--- src/rtl/fp_addsub_norm_pipe.sv ---
// Two-stage normalisation for the FP add/sub datapath: stage 1 counts leading zeros,
// stage 2 shifts the raw sum into place and produces mantissa, exponent and G/R/S.
module fp_addsub_norm_pipe #(
    parameter int EXP_W      = 8,
    parameter int MAN_W      = 23,
    parameter int TAG_W      = 4,
    parameter int SAT_DENORM = 0
) (
    input  logic             clk,
    input  logic             rst,
    input  logic             in_valid,
    output logic             in_ready,
    input  logic [MAN_W+9:0] sum,
    input  logic [EXP_W-1:0] c_exp,
    input  logic [TAG_W-1:0] tag,
    output logic             out_valid,
    input  logic             out_ready,
    output logic [MAN_W-1:0] norm_m,
    output logic [EXP_W+1:0] norm_e,
    output logic             neg_e,
    output logic             ovf,
    output logic             zero_sum,
    output logic             g,
    output logic             r,
    output logic             s,
    output logic [TAG_W-1:0] tag_o
);

    localparam int SUM_W = MAN_W + 10;
    localparam int SW    = SUM_W - MAN_W - 4;
    localparam int LZ_W  = $clog2(SUM_W);
    localparam int XW    = EXP_W + 2;
    localparam logic [XW-1:0] EMAX = {2'b00, {EXP_W{1'b1}}};

    // Handshake: a beat moves whenever valid and ready are both high on a rising edge;
    // a stage may load when it is empty or its content leaves in the same cycle.
    logic w_adv1, w_adv2;

    logic             r_s1_valid;
    logic [SUM_W-1:0] r_s1_sum;
    logic [EXP_W-1:0] r_s1_cexp;
    logic [LZ_W-1:0]  r_s1_lz;
    logic             r_s1_zero;
    logic             r_s1_den;
    logic [TAG_W-1:0] r_s1_tag;

    logic             r_out_valid;
    logic [MAN_W-1:0] r_norm_m;
    logic [XW-1:0]    r_norm_e;
    logic             r_neg_e, r_ovf, r_zero_sum, r_g, r_r, r_s;
    logic [TAG_W-1:0] r_tag_o;

    assign w_adv2   = ~r_out_valid | out_ready;
    assign w_adv1   = ~r_s1_valid | w_adv2;
    assign in_ready = w_adv1;

    function automatic logic [LZ_W-1:0] f_lzc(input logic [SUM_W-2:0] v);
        logic [LZ_W-1:0] n;
        logic            done;
        n    = '0;
        done = 1'b0;
        for (int i = SUM_W - 2; i >= 0; i--) begin
            if (!done) begin
                if (v[i]) done = 1'b1;
                else      n    = n + 1'b1;
            end
        end
        return n;
    endfunction

    logic [LZ_W-1:0] w_lz_raw, w_lz;
    logic            w_zero, w_den;
    logic [XW-1:0]   w_lz_x, w_cexp_x, w_cexp_m1;

    assign w_lz_raw  = f_lzc(sum[SUM_W-2:0]);
    assign w_zero    = ~|sum;
    assign w_lz_x    = {{(XW-LZ_W){1'b0}}, w_lz_raw};
    assign w_cexp_x  = {2'b00, c_exp};
    assign w_cexp_m1 = w_cexp_x - 1'b1;

    // Subnormal clamp: stop the shift one short of exponent zero so the result stays denormal.
    always_comb begin
        w_lz  = w_lz_raw;
        w_den = 1'b0;
        if (SAT_DENORM != 0 && w_lz_x >= w_cexp_x) begin
            w_den = 1'b1;
            w_lz  = (c_exp == '0) ? '0 : w_cexp_m1[LZ_W-1:0];
        end
    end

    always_ff @(posedge clk) begin
        if (rst) begin
            r_s1_valid <= 1'b0;
            r_s1_sum   <= '0;
            r_s1_cexp  <= '0;
            r_s1_lz    <= '0;
            r_s1_zero  <= 1'b0;
            r_s1_den   <= 1'b0;
            r_s1_tag   <= '0;
        end else begin
            if (w_adv1) r_s1_valid <= in_valid;
            if (in_valid && w_adv1) begin
                r_s1_sum  <= sum;
                r_s1_cexp <= c_exp;
                r_s1_lz   <= w_lz;
                r_s1_zero <= w_zero;
                r_s1_den  <= w_den;
                r_s1_tag  <= tag;
            end
        end
    end

    logic [SUM_W-2:0] w_shl [0:LZ_W];
    assign w_shl[0] = r_s1_sum[SUM_W-2:0];

    genvar k;
    generate
        for (k = 0; k < LZ_W; k++) begin : g_shl
            assign w_shl[k+1] = r_s1_lz[k] ? (w_shl[k] << (1 << k)) : w_shl[k];
        end
    endgenerate

    logic [SUM_W-2:0] w_sh;
    logic [MAN_W-1:0] w_m;
    logic [XW-1:0]    w_e;
    logic             w_g, w_r, w_s, w_neg, w_ovf;

    assign w_sh = w_shl[LZ_W];

    always_comb begin
        w_m = w_sh[SUM_W-3:SW+2];
        w_g = w_sh[SW+1];
        w_r = w_sh[SW];
        w_s = |w_sh[SW-1:0];
        w_e = r_s1_den ? '0 : (w_cexp2_x() - {{(XW-LZ_W){1'b0}}, r_s1_lz});
        if (r_s1_zero) begin
            w_m = '0;
            w_g = 1'b0;
            w_r = 1'b0;
            w_s = 1'b0;
            w_e = '0;
        end else if (r_s1_sum[SUM_W-1]) begin
            // Carry-out: one right shift, the dropped LSB folds into sticky.
            w_m = r_s1_sum[SUM_W-2:SW+3];
            w_g = r_s1_sum[SW+2];
            w_r = r_s1_sum[SW+1];
            w_s = |r_s1_sum[SW:0];
            w_e = w_cexp2_x() + 1'b1;
        end
    end

    function automatic logic [XW-1:0] w_cexp2_x();
        return {2'b00, r_s1_cexp};
    endfunction

    assign w_neg = w_e[XW-1];
    assign w_ovf = ~w_e[XW-1] & (w_e >= EMAX);

    always_ff @(posedge clk) begin
        if (rst) begin
            r_out_valid <= 1'b0;
            r_norm_m    <= '0;
            r_norm_e    <= '0;
            r_neg_e     <= 1'b0;
            r_ovf       <= 1'b0;
            r_zero_sum  <= 1'b0;
            r_g         <= 1'b0;
            r_r         <= 1'b0;
            r_s         <= 1'b0;
            r_tag_o     <= '0;
        end else begin
            if (w_adv2) r_out_valid <= r_s1_valid;
            if (r_s1_valid && w_adv2) begin
                r_norm_m   <= w_m;
                r_norm_e   <= w_e;
                r_neg_e    <= w_neg;
                r_ovf      <= w_ovf;
                r_zero_sum <= r_s1_zero;
                r_g        <= w_g;
                r_r        <= w_r;
                r_s        <= w_s;
                r_tag_o    <= r_s1_tag;
            end
        end
    end

    logic w_unused;
    assign w_unused = &{1'b0, w_sh[SUM_W-2], w_cexp_m1[XW-1:LZ_W]};

    assign out_valid = r_out_valid;
    assign norm_m    = r_norm_m;
    assign norm_e    = r_norm_e;
    assign neg_e     = r_neg_e;
    assign ovf       = r_ovf;
    assign zero_sum  = r_zero_sum;
    assign g         = r_g;
    assign r         = r_r;
    assign s         = r_s;
    assign tag_o     = r_tag_o;

endmodule

--- config.mk ---
export PLATFORM = asap7
export DESIGN_NAME = fp_addsub_norm_pipe
export DESIGN_NICKNAME = d
export VERILOG_FILES = /design/src/rtl/fp_addsub_norm_pipe.sv
export SDC_FILE = /design/constraint.sdc
export NUM_CORES = 1
export LEC_CHECK = 0
export ABC_AREA = 1
export BUFFER_PORTS_ARGS = -buffer_cell BUFx2_ASAP7_75t_R
export CORE_MARGIN = 1.2
export CORE_UTILIZATION = 59
export CORNER = WC
export CTS_BUF_LIST = BUFx2_ASAP7_75t_R
export DETAILED_ROUTE_END_ITERATION = 10
export PLACE_DENSITY = 0.79
export SLEW_MARGIN = 20
export SYNTH_ARGS = -nofsm -noshare
export SYNTH_HDL_FRONTEND = slang
export SYNTH_SLANG_ARGS = --single-unit
--- constraint.sdc ---
# times in ps, capacitances in fF
create_clock -name clk -period 820 [get_ports clk]
set_input_delay 41 -clock clk [delete_from_list [all_inputs] [get_ports clk]]
set_output_delay 41 -clock clk [all_outputs]
set_load 0.5 [all_outputs]
==> results.cfg <==
[clocking]
cts_root_buf = BUFx2
cts-buffers-inserted = 9
cts_tree = built
postCtsSetupBuffers = 0
cts.sinks = 96
clock_latency_ps = 112
clk_pin_slew_ps = 81
ctsLongestPathBuffers = 2
htreeDepth = 3

[detailed_routing]
ant_nets = 0
drt_drc_violations_left = 0
vias = 7869
wl_per_cell_um = 1.86
finalWirelength_um = 2130
drt_iter0_markers = 199
firstDrtPassIters = 4
vias_per_cell = 6.88

[layout]
multiInputGateArea_sq_um = 62.8
antennaDiodeCount = 0
fin_nets = 1095
drive_above_1_share_pct = 38.8
fillers = 940
area_growth_pct = 13.5
final_cells = 1143
regArea_sq_um = 28.0

[logic_synthesis]
synthTopCellsByCount = AO21x1 (120), INVx1 (106), DFFHQNx1 (96)
post-synth-top-count-cell = AO21x1
synth_seq_area_share_pct = 27.5
syn_area_per_cell_sq_um = 0.113
synth_top_area_cell = DFFHQNx1
yosys_warnings = 1
synth-seq-cells = 96
yosysUniqueCellTypes = 35
yosys.area.top_type_share_pct = 27.5
synthFlopType = DFFHQNx1
synthTopCellsByArea = DFFHQNx1 (28%), AO21x1 (10%), NAND2x1 (8.2%)
synth_nets = 955
async_flop_share_pct = 0
syn_inst = 902
netlist_area_sq_um = 102

[power]
internal_power_mw = 0.177
pwr-share-seq_pct = 45.8
max-vdd-ir-drop_mv = 1.10
switching_share_pct = 34.5
p_comb_share_pct = 34.3
p_sw_mw = 0.0938
powerDensity_mw_per_mm2 = 2350
p_leak_nw = 1360
fin_total_pwr_mw = 0.272
clockPowerShare_pct = 19.9

[global_routing]
grt_pass1_wl_um = 3400
grt-ovfl-total = 0
grt_max_degree = 51
grt_usage_pct = 10.7
grt_pass1_vias = 6996

[timing]
slew_headroom_pct = 24.8
layout_min_cycle_time_ps = 666
slew_viol_final = 0
finClkSkew_ps = 13.3
worst_slack_ps = 154
setup_tns_ps = 0
period_share_pct = 81.3
rsz0062_at_grt = no
hold_viol_final = 0
fmax_mhz = 1500
setup_violations = 0
tightest_slew_ps = 241

[run_status]
status = finished clean

[floorplan]
start_util_pct = 60.0
row_count = 48
die-area_sq_um = 241
ioPinCount = 94
coreArea_sq_um = 169
die_x_um = 15.5
die_h_um = 15.5

[place]
placed_cells = 1024
dpl_worst_slack_ps = 177
dpl.hpwl_um = 1580
place.gp.congestion = 0.613
io_buffer_count = 93

[worst_hold_path]
min_path_type = in -> reg
holdPathStages = 5

[critical_path]
reg2regPathDepth = 11
crit_chain = BUFx2 -> INVx2 -> AND2x2 -> AO21x1 -> NOR2x1 -> AO21x1 -> AO21x1 -> NAND2x1 -> AOI21x1 -> OAI21x1 -> AOI21x1
worst_setup_path_start_kind = flop
cp-end-kind = flop
arrival_ps = 752
crit_fanout = 36
cp_common_cell = AO21x1
cpPeakStageDelay_ps = 121
cpMaxStageDelayCell = INVx2
critPathKind = reg -> reg
required_ps = 905

[flow_run]
max-cap-violations = 0
logic make-up (layout without fill, tap and decap cells):
logic type / Yosys count / in the layout / synth area share (%)
xor gates and xnor gates: 4 / 4 / 0.631
adders and majority gates: 4 / 4 / 0.803
and+or+nand+nor: 263 / 263 / 24.0
buffers and inverters: 189 / 334 / 10.7
AOI/OAI and AO/OA: 346 / 346 / 36.3
DFF: 96 / 96 / 27.5
routing by layer:
| layer | wire [um] | vias to the layer above | share of wire (%) | global-route usage [%] |
|---|---|---|---|---|
| M1 | - | 3231 | - | - |
| M2 | 907 | 4128 | 43 | 27.6 |
| M3 | 965 | 454 | 45 | 19.4 |
| M4 | 195 | 56 | 9.2 | 2.38 |
| M5 | 56 | 0 | 2.6 | 2.91 |
| M6 | 0 | 0 | 0 | 0 |
| M7 | 0 | - | 0 | 0 |
path summary, 6_finish.rpt:
path / startpoint / to / slack (ps)
max: r_s1_lz[1] / norm_m[21] / 154
min: sum[2] / r_s1_lz[0] / 10
max reg2reg: r_s1_lz[1] / norm_m[21] / 154
min reg2reg: tag_o[0] / tag_o[0] / 77
flip-flops by register name, indices dropped and copies added, names as in the netlist, 4 cells and up:
| register | flops |
|---|---|
| tag_o | 4 |
| r_s1_tag | 4 |
| norm_m | 23 |
| norm_e | 10 |
| r_s1_sum | 33 |
| r_s1_cexp | 8 |
| r_s1_lz | 6 |
cell usage in the layout, fill, tap and decap left out, drive strengths merged, types with 4 or more instances in the layout:
cell type / count
AND2: 52
AND3: 7
AO21: 120
AOI21: 66
AOI221: 8
BUF: 219
DFFHQN: 96
FA: 4
INV: 114
NAND2: 98
NOR2: 76
OA21: 73
OA211: 26
OAI21: 39
OAI22: 8
OR2: 4
OR3: 14
OR4: 4
XOR2: 4
critical path: cells and delay by family, from the launching register on:
family	cells	cell delay (ps)
AO/OA/AOI/OAI	6	188
buffers and inverters	2	222
flip-flops	1	116
AND/OR/NAND/NOR	3	105
power groups by stage:
stage / Sequential (mW) / Combinational, mW / Clock [mW]
after floorplan: 0.127 / 0.0745 / 0
after global placement: 0.129 / 0.0856 / 0
after detailed placement: 0.129 / 0.0861 / 0
after CTS: 0.124 / 0.0919 / 0.0541
after global routing: 0.125 / 0.0978 / 0.0573
final: 0.125 / 0.0932 / 0.0539
stage by stage:
step	hold slack (ps)	instance area, sq um	util, %
4_1_cts	1.06	115	67.6
3_3_place_gp	77.8	106	62.7
2_1_floorplan	54.2	102	-
5_1_grt	1.43	115	68.1
3_5_place_dp	78.7	106	62.7
6_report	9.50	115	68.1
final cells by class:
type / instances / area share, %
tap: 96 / 2.43
sequential: 96 / 24.3
multi-input combinational: 617 / 54.4
timing repair buffer: 210 / 13.3
clock buffer: 9 / 0.569
inverter: 108 / 4.18
clock inverter: 7 / 0.784
what timing repair did:
| item | in CTS | in global routing |
|---|---|---|
| hold buffers | 92 | 9 |
| gates resized for setup | 0 | 0 |
| endpoints found under the hold margin | 52 | 10 |
Power figures use the tool's default switching activity.
